<file path="config.mk">
export PLATFORM = ihp-sg13g2
export DESIGN_NAME = alu_nibble_sequencer_flat
export DESIGN_NICKNAME = d
export VERILOG_FILES = /design/src/rtl/alu_nibble_sequencer_if.sv /design/src/rtl/alu_nibble_sequencer.sv /design/src/flat_wrapper.sv
export SDC_FILE = /design/constraint.sdc
export NUM_CORES = 1
export LEC_CHECK = 0
export BUFFER_PORTS_ARGS = -buffer_cell sg13g2_buf_2
export CAP_MARGIN = 20
export CORE_MARGIN = 20
export CORE_UTILIZATION = 35
export CTS_BUF_LIST = sg13g2_buf_8
export DETAILED_ROUTE_END_ITERATION = 16
export SYNTH_ARGS = -nofsm -noshare
export SYNTH_HDL_FRONTEND = slang
export SYNTH_SLANG_ARGS = --single-unit
export TNS_END_PERCENT = 5
</file>
<file path="constraint.sdc">
create_clock -name clk -period 2.6 [get_ports clk]
set_input_delay 0.26 -clock clk [delete_from_list [all_inputs] [get_ports clk]]
set_output_delay 0.26 -clock clk [all_outputs]
set_load 0.1 [all_outputs]
</file>
<file path="src/rtl/alu_nibble_sequencer_if.sv">
// alu_nibble_sequencer_if: command and result valid/ready bundle between the
// front end (master) and the nibble sequencer (slave).
interface alu_nibble_sequencer_if #(parameter int NIBBLES = 4);
    localparam int W = 4 * NIBBLES;
    logic         op_valid;
    logic         op_ready;
    logic [W-1:0] op_a;
    logic [W-1:0] op_b;
    logic [3:0]   op_s;
    logic         op_m;
    logic         op_cnb;
    logic         res_valid;
    logic         res_ready;
    logic [W-1:0] res_f;
    logic         res_cn4b;
    logic         res_aeb;
    modport master (
        output op_valid, op_a, op_b, op_s, op_m, op_cnb, res_ready,
        input  op_ready, res_valid, res_f, res_cn4b, res_aeb
    );
    modport slave (
        input  op_valid, op_a, op_b, op_s, op_m, op_cnb, res_ready,
        output op_ready, res_valid, res_f, res_cn4b, res_aeb
    );
endinterface

</file>
<file path="src/rtl/alu_nibble_sequencer.sv">
// alu_nibble_sequencer: runs a wide 74181-style operation one nibble per clock
// through a single combinational slice, LSB nibble first, chaining carry.
module alu_nibble_sequencer #(
    parameter int NIBBLES = 4
) (
    input  logic                  clk,
    input  logic                  rst_n,
    alu_nibble_sequencer_if.slave bus,
    output logic [3:0]            alu_a,
    output logic [3:0]            alu_b,
    output logic [3:0]            alu_s,
    output logic                  alu_m,
    output logic                  alu_cnb,
    input  logic [3:0]            alu_f,
    input  logic                  alu_cn4b,
    input  logic                  alu_aeb
);
    localparam int W  = 4 * NIBBLES;
    localparam int IW = $clog2(NIBBLES);
    typedef enum logic [1:0] {IDLE, RUN, DONE} state_t;
    state_t        state_q, state_d;
    logic [W-1:0]  a_q, a_d, b_q, b_d, f_q, f_d;
    logic [3:0]    s_q, s_d;
    logic          m_q, m_d, carry_q, carry_d, aeb_q, aeb_d;
    logic          cn4b_q, cn4b_d, raeb_q, raeb_d;
    logic [IW-1:0] idx_q, idx_d;
    logic          run, last;
    assign run  = state_q == RUN;
    assign last = idx_q == IW'(NIBBLES - 1);
    // Slice sees a neutral logic-mode drive whenever no operation is in flight.
    assign alu_a   = run ? a_q[4*idx_q +: 4] : 4'h0;
    assign alu_b   = run ? b_q[4*idx_q +: 4] : 4'h0;
    assign alu_s   = run ? s_q : 4'h0;
    assign alu_m   = run ? m_q : 1'b1;
    assign alu_cnb = run ? carry_q : 1'b1;
    assign bus.op_ready  = state_q == IDLE;
    assign bus.res_valid = state_q == DONE;
    assign bus.res_f     = f_q;
    assign bus.res_cn4b  = cn4b_q;
    assign bus.res_aeb   = raeb_q;
    always_comb begin
        state_d = state_q;
        a_d     = a_q;
        b_d     = b_q;
        s_d     = s_q;
        m_d     = m_q;
        carry_d = carry_q;
        aeb_d   = aeb_q;
        idx_d   = idx_q;
        f_d     = f_q;
        cn4b_d  = cn4b_q;
        raeb_d  = raeb_q;
        case (state_q)
            IDLE: if (bus.op_valid) begin
                a_d     = bus.op_a;
                b_d     = bus.op_b;
                s_d     = bus.op_s;
                m_d     = bus.op_m;
                carry_d = bus.op_cnb;
                idx_d   = '0;
                aeb_d   = 1'b1;
                state_d = RUN;
            end
            RUN: begin
                f_d[4*idx_q +: 4] = alu_f;
                carry_d = alu_cn4b;
                aeb_d   = aeb_q & alu_aeb;
                idx_d   = idx_q + 1'b1;
                if (last) begin
                    cn4b_d  = alu_cn4b;
                    raeb_d  = aeb_q & alu_aeb;
                    state_d = DONE;
                end
            end
            DONE: if (bus.res_ready) state_d = IDLE;
            default: state_d = IDLE;
        endcase
    end
    always_ff @(posedge clk or negedge rst_n) begin
        if (!rst_n) begin
            state_q <= IDLE;
            a_q     <= '0;
            b_q     <= '0;
            s_q     <= '0;
            m_q     <= 1'b0;
            carry_q <= 1'b1;
            aeb_q   <= 1'b0;
            idx_q   <= '0;
            f_q     <= '0;
            cn4b_q  <= 1'b1;
            raeb_q  <= 1'b0;
        end else begin
            state_q <= state_d;
            a_q     <= a_d;
            b_q     <= b_d;
            s_q     <= s_d;
            m_q     <= m_d;
            carry_q <= carry_d;
            aeb_q   <= aeb_d;
            idx_q   <= idx_d;
            f_q     <= f_d;
            cn4b_q  <= cn4b_d;
            raeb_q  <= raeb_d;
        end
    end
endmodule

</file>
<file path="src/flat_wrapper.sv">
// flat-port wrapper written by rule: the top's interface ports become plain ports
module alu_nibble_sequencer_flat 
#(
    parameter int NIBBLES = 4
)
  (clk, rst_n, alu_a, alu_b, alu_s, alu_m, alu_cnb, alu_f, alu_cn4b, alu_aeb, bus_op_valid, bus_op_a, bus_op_b, bus_op_s, bus_op_m, bus_op_cnb, bus_res_ready, bus_op_ready, bus_res_valid, bus_res_f, bus_res_cn4b, bus_res_aeb);
  alu_nibble_sequencer_if #(.NIBBLES(NIBBLES)) bus_i ();
  input  logic clk;
  input  logic rst_n;
  output logic [3:0] alu_a;
  output logic [3:0] alu_b;
  output logic [3:0] alu_s;
  output logic alu_m;
  output logic alu_cnb;
  input  logic [3:0] alu_f;
  input  logic alu_cn4b;
  input  logic alu_aeb;
  input wire logic [$bits(bus_i.op_valid)-1:0] bus_op_valid;
  input wire logic [$bits(bus_i.op_a)-1:0] bus_op_a;
  input wire logic [$bits(bus_i.op_b)-1:0] bus_op_b;
  input wire logic [$bits(bus_i.op_s)-1:0] bus_op_s;
  input wire logic [$bits(bus_i.op_m)-1:0] bus_op_m;
  input wire logic [$bits(bus_i.op_cnb)-1:0] bus_op_cnb;
  input wire logic [$bits(bus_i.res_ready)-1:0] bus_res_ready;
  output wire logic [$bits(bus_i.op_ready)-1:0] bus_op_ready;
  output wire logic [$bits(bus_i.res_valid)-1:0] bus_res_valid;
  output wire logic [$bits(bus_i.res_f)-1:0] bus_res_f;
  output wire logic [$bits(bus_i.res_cn4b)-1:0] bus_res_cn4b;
  output wire logic [$bits(bus_i.res_aeb)-1:0] bus_res_aeb;
  assign bus_i.op_valid = bus_op_valid;
  assign bus_i.op_a = bus_op_a;
  assign bus_i.op_b = bus_op_b;
  assign bus_i.op_s = bus_op_s;
  assign bus_i.op_m = bus_op_m;
  assign bus_i.op_cnb = bus_op_cnb;
  assign bus_i.res_ready = bus_res_ready;
  assign bus_op_ready = bus_i.op_ready;
  assign bus_res_valid = bus_i.res_valid;
  assign bus_res_f = bus_i.res_f;
  assign bus_res_cn4b = bus_i.res_cn4b;
  assign bus_res_aeb = bus_i.res_aeb;
  alu_nibble_sequencer #(.NIBBLES(NIBBLES)) u_core (.clk(clk), .rst_n(rst_n), .bus(bus_i), .alu_a(alu_a), .alu_b(alu_b), .alu_s(alu_s), .alu_m(alu_m), .alu_cnb(alu_cnb), .alu_f(alu_f), .alu_cn4b(alu_cn4b), .alu_aeb(alu_aeb));
endmodule
</file>
==> results_dict.tcl, run 1 <==
set metrics [dict create \
    synth_top_cells_by_area "dfrbpq_1, mux2_1, mux4_1" \
    yosysWarnings 1 \
    r2r_cells 6 \
    row_count 30 \
    netlist_instances 181 \
    synth_top_area_share 0.610 \
    wl_per_cell_um 31.5 \
    ys_seq_elements 61 \
    synth_common_cells "dfrbpq_1, mux2_1, and2_1, mux4_1, nand2_1" \
    path_clk_slew_ps 30 \
    grt_overflow 0 \
    rrSetupSlack_ps 1280 \
    core_um2 13400 \
    synth_cell_type_count 21 \
    crit_type "flip-flop to primary output" \
    die_width_um 158 \
    r2r-end "u_core.a_q[15]$_DFFE_PN0P_" \
    worstMarginPinSlew_ps 284 \
    cp.arrival_ps 1250 \
    use_metal4 0 \
    slowest_stage "dfrbpq_1" \
    cts_setup_buffers 0 \
    ctsHoldBuffers 0 \
    ir_drop_mv 13.1 \
    hold_path_class "input pin to flip-flop" \
    layout-area-overhead-vs-synth_pct 22.4 \
    tritoncts "done" \
    syn-cell-area_um2 4900 \
    die_h_um 158 \
    track_usage 0.0517 \
    cellPowerDensity_nw_per_um2 844 \
    taps 0 \
    startpoint_type "flip-flop" \
    cts_made_buffers 17 \
    cp_data_required_time_ps 2340 \
    hold_path_depth 2 \
    finalCritPeriodShare 0.580 \
    grt_pass1_vias 1961 \
    drive_gt1_frac 0.345 \
    power_frac_clock 0.145 \
    synthFlopType "dfrbpq_1" \
    clk_latency_ps 220 \
    port_buffers 81 \
    setup_viol 0 \
    drc 0 \
    regToRegStartpoint "u_core.state_q[0]$_DFFE_PN0P_" \
    p_sw_w 0.00191 \
    drv_fanout 1 \
    max_freq_ghz 0.663 \
    firstDrtPassIters 4 \
    path_cells "buf_1, mux4_1, and2_1, buf_2" \
    via_per_inst 5.61 \
    hold_path_startpoint "bus_op_a[10]" \
    vias 1628 \
    die_area_um2 25000 \
    p_comb_frac 0.440 \
    slew_headroom 0.887 \
    drv_slew 0 \
    cts_sinks 61 \
    top_usage_layer "Metal2" \
    drt_wl_total_um 9130 \
    p_leak_nw 507 \
    dpl.hpwl_um 7320 \
    h-tree-depth 4 \
    outcome "finished with violations" \
    synthesis.nets 229 \
    total_power_w 0.00506 \
    cts.path.max_buffers 2 \
    gp_congestion 0.539 \
    cpPeakStageDelay_ps 320 \
    post_cts_resized 0 \
    skew_ps 1.54 \
    synth_top_area_cell "dfrbpq_1" \
    whs_endpoint "u_core.a_q[10]$_DFFE_PN0P_" \
    diodes 0 \
    crit_fanout 8 \
    drtIter0Drc 70 \
    post-synth-top-count-cell "dfrbpq_1" \
    postSynthAreaPerCell_um2 27.0 \
    max_cap_viol_count 0 \
    antenna_found_initial 0 \
    ys_seq_area_frac 0.610 \
    p_seq_frac 0.415 \
    grt_max_degree 17 \
    ios 82 \
    tns_ps 0 \
    min_period_ps 1510 \
    hold_viol 0 \
    grt_pass1_wl_um 13600 \
    p_int_w 0.00315 \
    initial_core_util 0.366 \
    cp_top_family "buffers and inverters" \
    endpoint_kind "primary output" \
    swShare 0.378 \
    use_metal3 0.0982 \
    fin_nets 337 \
    metal2_usage 0.109 \
    crit_buf_inv 2 \
    cts_root_buffer "buf_8" \
    violations "fanout limit" \
    rsz0062_at_grt "no" \
    postRouteAntennaNets 0 \
]
cells by family after synthesis:
| logic type | after synthesis | synth area share |
|---|---|---|
| multiplexers | 64 | 0.270 |
| flip-flops | 61 | 0.610 |
| AND/OR/NAND/NOR | 34 | 0.0623 |
| buffers and inverters | 15 | 0.0441 |
| AO/OA/AOI/OAI | 7 | 0.0133 |
routing by layer:
metal / wire [µm] / part of all wire
Metal5: 0 / 0
Metal4: 40 / 0.0044
Metal2: 4270 / 0.47
Metal3: 4820 / 0.53
layout make-up:
type / instances / area [µm²]
Clock buffer: 17 / 401
Sequential cell: 61 / 2990
Multi-Input combinational cell: 105 / 1690
Inverter: 4 / 21.8
Clock inverter: 3 / 16.3
Fill cell: 781 / 7400
Timing Repair Buffer: 100 / 873
power groups by stage:
stage	Combinational [W]	Clock [W]	Sequential (W)
global placement	0.00224	0	0.00211
finish	0.00222	0.000735	0.00210
detailed placement	0.00225	0	0.00212
CTS	0.00226	0.000748	0.00211
floorplan	0.00148	0	0.00250
global route	0.00233	0.000790	0.00214
stage by stage:
| stage | hold slack [ps] | utilization | setup WS [ps] | instance area (µm²) | instances |
|---|---|---|---|---|---|
| after CTS | 221 | 0.447 | 1060 | 5990 | 290 |
| after global routing | 211 | 0.447 | 1010 | 5990 | 290 |
| after floorplan | 274 | - | 1270 | 4900 | 181 |
| after global placement | 293 | 0.416 | 1300 | 5570 | 270 |
| final | 233 | 0.447 | 1090 | 5990 | 290 |
| after detailed placement | 294 | 0.416 | 1260 | 5570 | 270 |
worst max-delay path by stage:
stage / endpoint / startpoint / depth (start not counted)
finish: alu_a[3] / u_core.idx_q[1]$_DFFE_PN0P_ / 4
global route: alu_b[2] / u_core.idx_q[0]$_DFFE_PN0P_ / 4
CTS: alu_a[3] / u_core.idx_q[1]$_DFFE_PN0P_ / 4
detailed placement: u_core.a_q[2]$_DFFE_PN0P_ / u_core.state_q[0]$_DFFE_PN0P_ / 6
global placement: u_core.a_q[9]$_DFFE_PN0P_ / rst_n / 4
floorplan: alu_m / u_core.state_q[0]$_DFFE_PN0P_ / 5
sequential cells by signal, indices dropped and copies added, names as in the netlist:
name                 flops
u_core.b_q              16
u_core.idx_q             2
u_core.aeb_q             1
u_core.m_q               1
u_core.s_q               4
u_core.state_q           2
u_core.bus.res_aeb       1
u_core.bus.res_cn4b      1
u_core.a_q              16
u_core.carry_q           1
u_core.bus.res_f        16
layout by cell type (no fill, tap or decap), types with 2 or more instances in the layout:
master,n
buf_8,17
nor2_1,2
buf_2,81
mux4_1,8
nor2b_1,3
o21ai_1,5
buf_1,19
nand2b_1,3
inv_1,7
and2_1,13
nand3_1,2
nand2_1,7
mux2_1,56
dfrbpq_1,61
(Power assumes the default switching activity.)
==> run 2: changes to the inputs <==
==> constraint.sdc (replaced) <==
create_clock -name clk -period 1.54 [get_ports clk]
set_input_delay 0.154 -clock clk [delete_from_list [all_inputs] [get_ports clk]]
set_output_delay 0.154 -clock clk [all_outputs]
set_load 0.1 [all_outputs]
==> results_dict.tcl, run 2 (synthesis gave the netlist of run 1 again) <==
set metrics [dict create \
    core_um2 13400 \
    grt_pass1_vias 1994 \
    ctsHoldBuffers 0 \
    worstMarginPinSlew_ps 293 \
    post_cts_resized 0 \
    firstDrtPassIters 3 \
    cellPowerDensity_nw_per_um2 1420 \
    outcome "finished with violations" \
    setup_ws_ps 159 \
    ir_drop_mv 9.48 \
    track_usage 0.0529 \
    initial_core_util 0.366 \
    cts_made_buffers 17 \
    via_per_inst 5.60 \
    use_metal3 0.103 \
    p_seq_frac 0.416 \
    grt_pass1_wl_um 13700 \
    layout_commonest_cell "buf_2" \
    die_h_um 158 \
    endpoint_kind "primary output" \
    p_leak_nw 500 \
    grt_overflow 0 \
    place_ws_ps 369 \
    setup_viol 0 \
    layout_common_cells "buf_2, dfrbpq_1, mux2_1" \
    p_comb_frac 0.439 \
    diodes 0 \
    cp_data_required_time_ps 1390 \
    swShare 0.378 \
    hold_path_class "input pin to flip-flop" \
    antenna_found_initial 0 \
    port_buffers 81 \
    cts_root_buffer "buf_8" \
    crit_type "flip-flop to primary output" \
    die_width_um 158 \
    metal2_usage 0.108 \
    drc 0 \
    taps 0 \
    tritoncts "done" \
    row_count 30 \
    path_clk_slew_ps 30 \
    gp_congestion 0.543 \
    postRouteAntennaNets 0 \
    vias 1647 \
    drtIter0Drc 65 \
    p_int_w 0.00534 \
    cts_sinks 61 \
    crit_fanout 8 \
    die_area_um2 25000 \
    fillers 786 \
    drt_wl_total_um 9360 \
    layout-area-overhead-vs-synth_pct 23.4 \
    grt_max_degree 17 \
    rsz0062_at_grt "no" \
    dpl.hpwl_um 7430 \
    drive_gt1_frac 0.350 \
    max_freq_ghz 0.724 \
    drv_fanout 1 \
    place_area_um2 5620 \
    cp.arrival_ps 1230 \
    h-tree-depth 4 \
    skew_ps 7.73 \
    ios 82 \
    min_period_ps 1380 \
    tns_ps 0 \
    startpoint_type "flip-flop" \
    violations "fanout limit" \
    postLayoutCellArea_um2 6040 \
    use_metal4 0 \
    p_sw_w 0.00324 \
    hold_viol 0 \
    power_frac_clock 0.145 \
    cts_setup_buffers 0 \
    cts.path.max_buffers 2 \
    drv_slew 0 \
    clk_latency_ps 220 \
    slew_headroom 0.883 \
    max_cap_viol_count 0 \
    wl_per_cell_um 31.8 \
    top_usage_layer "Metal2" \
    fin_nets 341 \
    finalCritPeriodShare 0.897 \
]
run 2: power by group through the flow:
stage	Combinational (W)	Sequential (W)	Clock (W)
after CTS	0.00383	0.00359	0.00126
after global placement	0.00380	0.00361	0
after floorplan	0.00249	0.00421	0
final	0.00377	0.00357	0.00124
after global routing	0.00396	0.00364	0.00132
after detailed placement	0.00381	0.00360	0
run 2: final cells by class:
cell class	count	area [µm²]	share of cell area
clock inverter	3	16.3	0.00270
timing repair buffer	104	922	0.153
inverter	4	21.8	0.00360
sequential	61	2990	0.495
clock buffer	17	401	0.0664
multi-input combinational	105	1690	0.280
run 2: path summary, 6_finish.rpt:
path / startpoint / to / slack (ps) / cells after the start
max reg2reg: u_core.idx_q[1]$_DFFE_PN0P_ / u_core.bus.res_f[9]$_DFFE_PN0P_ / 370 / 4
max: u_core.idx_q[0]$_DFFE_PN0P_ / alu_a[3] / 160 / 4
min: bus_op_a[7] / u_core.a_q[7]$_DFFE_PN0P_ / 120 / 2
min in group asynchronous: rst_n / u_core.idx_q[1]$_DFFE_PN0P_ / 130 / 1
min reg2reg: u_core.carry_q$_DFFE_PN1P_ / u_core.carry_q$_DFFE_PN1P_ / 300 / 2
max in group asynchronous: rst_n / u_core.bus.res_f[12]$_DFFE_PN0P_ / 880 / 3
run 2: stage by stage:
step / power [W] / util / std cells / hold slack (ps)
after floorplan: 0.00670 / - / 181 / 251
after global placement: 0.00740 / 0.420 / 274 / 288
after detailed placement: 0.00741 / 0.420 / 274 / 296
after CTS: 0.00868 / 0.451 / 294 / 107
after global routing: 0.00892 / 0.451 / 294 / 87.6
final: 0.00858 / 0.451 / 294 / 121
run 2: critical path: stages, from the launching register on:
cell	delay, ps
dfrbpq_1	340
buf_8	160
mux4_1	220
and2_1	90
buf_2	190
run 2: per-layer routing:
metal   up-vias  wire length [µm]
Metal1      925                 -
Metal2      722              4370
Metal3        0              4990
Metal4        0                 0
Metal5        -                 0
==> run 3: changes to the inputs <==
--- a/config.mk
+++ b/config.mk
@@ -11,6 +11,7 @@
 export CORE_UTILIZATION = 35
 export CTS_BUF_LIST = sg13g2_buf_8
 export DETAILED_ROUTE_END_ITERATION = 16
+export PLACE_DENSITY = 0.56
 export SYNTH_ARGS = -nofsm -noshare
 export SYNTH_HDL_FRONTEND = slang
 export SYNTH_SLANG_ARGS = --single-unit
==> results_dict.tcl, run 3 (synthesis gave the netlist of run 1 again) <==
set metrics [dict create \
    die_width_um 158 \
    drv_slew 0 \
    diodes 0 \
    postRouteAntennaNets 0 \
    cts_made_buffers 17 \
    skew_ps 3.08 \
    h-tree-depth 4 \
    max_cap_viol_count 0 \
    grt_max_degree 17 \
    drtIter0Drc 47 \
    hold_viol 0 \
    row_count 30 \
    track_usage 0.0529 \
    placed_cells 274 \
    port_buffers 81 \
    cp_top_family "buffers and inverters" \
    fillers 773 \
    grt_overflow 0 \
    slowest_stage "dfrbpq_1" \
    multiInputGateArea_um2 1690 \
    cts_setup_buffers 0 \
    firstDrtPassIters 3 \
    ios 82 \
    drv_fanout 1 \
    path_clk_slew_ps 30 \
    tns_ps 0 \
    worstMarginPinSlew_ps 274 \
    outcome "finished with violations" \
    cts_sinks 61 \
    wl_metal3_um 4620 \
    layout_commonest_cell "buf_2" \
    violations "fanout limit" \
    slew_headroom 0.891 \
    crit_buf_inv 2 \
    fin_nets 341 \
    seq_area_um2 2990 \
    drive_gt1_frac 0.354 \
    tritoncts "done" \
    timing.hold.ws_ps 124 \
    cp.arrival_ps 1200 \
    endpoint_kind "primary output" \
    taps 0 \
    ctsHoldBuffers 0 \
    wl_per_cell_um 31.6 \
    antenna_found_initial 0 \
    drc 0 \
    path_cells "buf_8, mux4_1, and2_1, buf_2" \
    die_h_um 158 \
    wl_metal4_um 27 \
    die_area_um2 25000 \
    grt_pass1_wl_um 13700 \
    clk_latency_ps 220 \
    via_per_inst 5.55 \
    grt_pass1_vias 1920 \
    max_freq_ghz 0.740 \
    crit_type "flip-flop to primary output" \
    rsz0062_at_grt "no" \
    final_cells 294 \
    layout_common_cells "buf_2, dfrbpq_1, mux2_1" \
    cp_data_required_time_ps 1390 \
    layout-area-overhead-vs-synth_pct 28.0 \
    postLayoutCoreUtil 0.468 \
    crit_fanout 8 \
    cpPeakStageDelay_ps 300 \
    vias 1633 \
    post_cts_resized 0 \
    cts_root_buffer "buf_8" \
    gp_congestion 0.549 \
    drt_wl_total_um 9280 \
    dpl.hpwl_um 7380 \
    hold_path_class "input pin to flip-flop" \
    setup_viol 0 \
    min_period_ps 1350 \
    startpoint_type "flip-flop" \
    core_um2 13400 \
    wl_metal2_um 4620 \
    finalCritPeriodShare 0.877 \
    cts.path.max_buffers 2 \
    initial_core_util 0.366 \
]
## run 3: changes by cell type in the layout (fill, tap and decap cells not counted)
| cell | delta |
|---|---|
| buf_1 | -1 |
| buf_16 | +6 |
| buf_2 | -6 |
| buf_4 | +1 |
## run 3: per-stage QoR
stage / instance area, µm² / worst slack [ps]
after floorplan: 4900 / 297
after global placement: 5850 / 407
after detailed placement: 5850 / 351
after CTS: 6270 / 171
after global routing: 6270 / 111
final: 6270 / 189
## run 3: final cells by class
cell class | instances | share of cell area
Clock buffer | 17 | 0.0640
Clock inverter | 3 | 0.00261
Inverter | 4 | 0.00348
Multi-Input combinational cell | 105 | 0.270
Sequential cell | 61 | 0.477
Timing Repair Buffer | 104 | 0.183
## run 3: path summary, 6_finish.rpt
kind,startpoint,endpoint,slack (ps),cells after the start
worst min register to register,u_core.carry_q$_DFFE_PN1P_,u_core.carry_q$_DFFE_PN1P_,300,2
min in group asynchronous,rst_n,u_core.a_q[2]$_DFFE_PN0P_,150,1
worst max-delay path,u_core.idx_q[0]$_DFFE_PN0P_,alu_a[3],190,4
worst max register to register,u_core.state_q[0]$_DFFE_PN0P_,u_core.bus.res_f[7]$_DFFE_PN0P_,340,4
max in group asynchronous,rst_n,u_core.s_q[2]$_DFFE_PN0P_,930,3
worst min-delay path,bus_op_a[12],u_core.a_q[12]$_DFFE_PN0P_,120,2
## run 3: worst reg2reg max path: stages (launching register included)
cell and delay (ps):
dfrbpq_1 240, nor2b_2 180, buf_1 180, nand3b_1 290, mux2_1 190
## run 3: layer usage
layer   GRT usage  vias up  share of wire
Metal3     0.0956        2           0.50
Metal5          0        -              0
Metal1          -      921              -
Metal4          0        0         0.0029
Metal2      0.118      710           0.50
Power of run 3 is left out: the tool's default activity adds up to more than one toggle a clock period on the data nets, which glitch-free logic cannot reach.
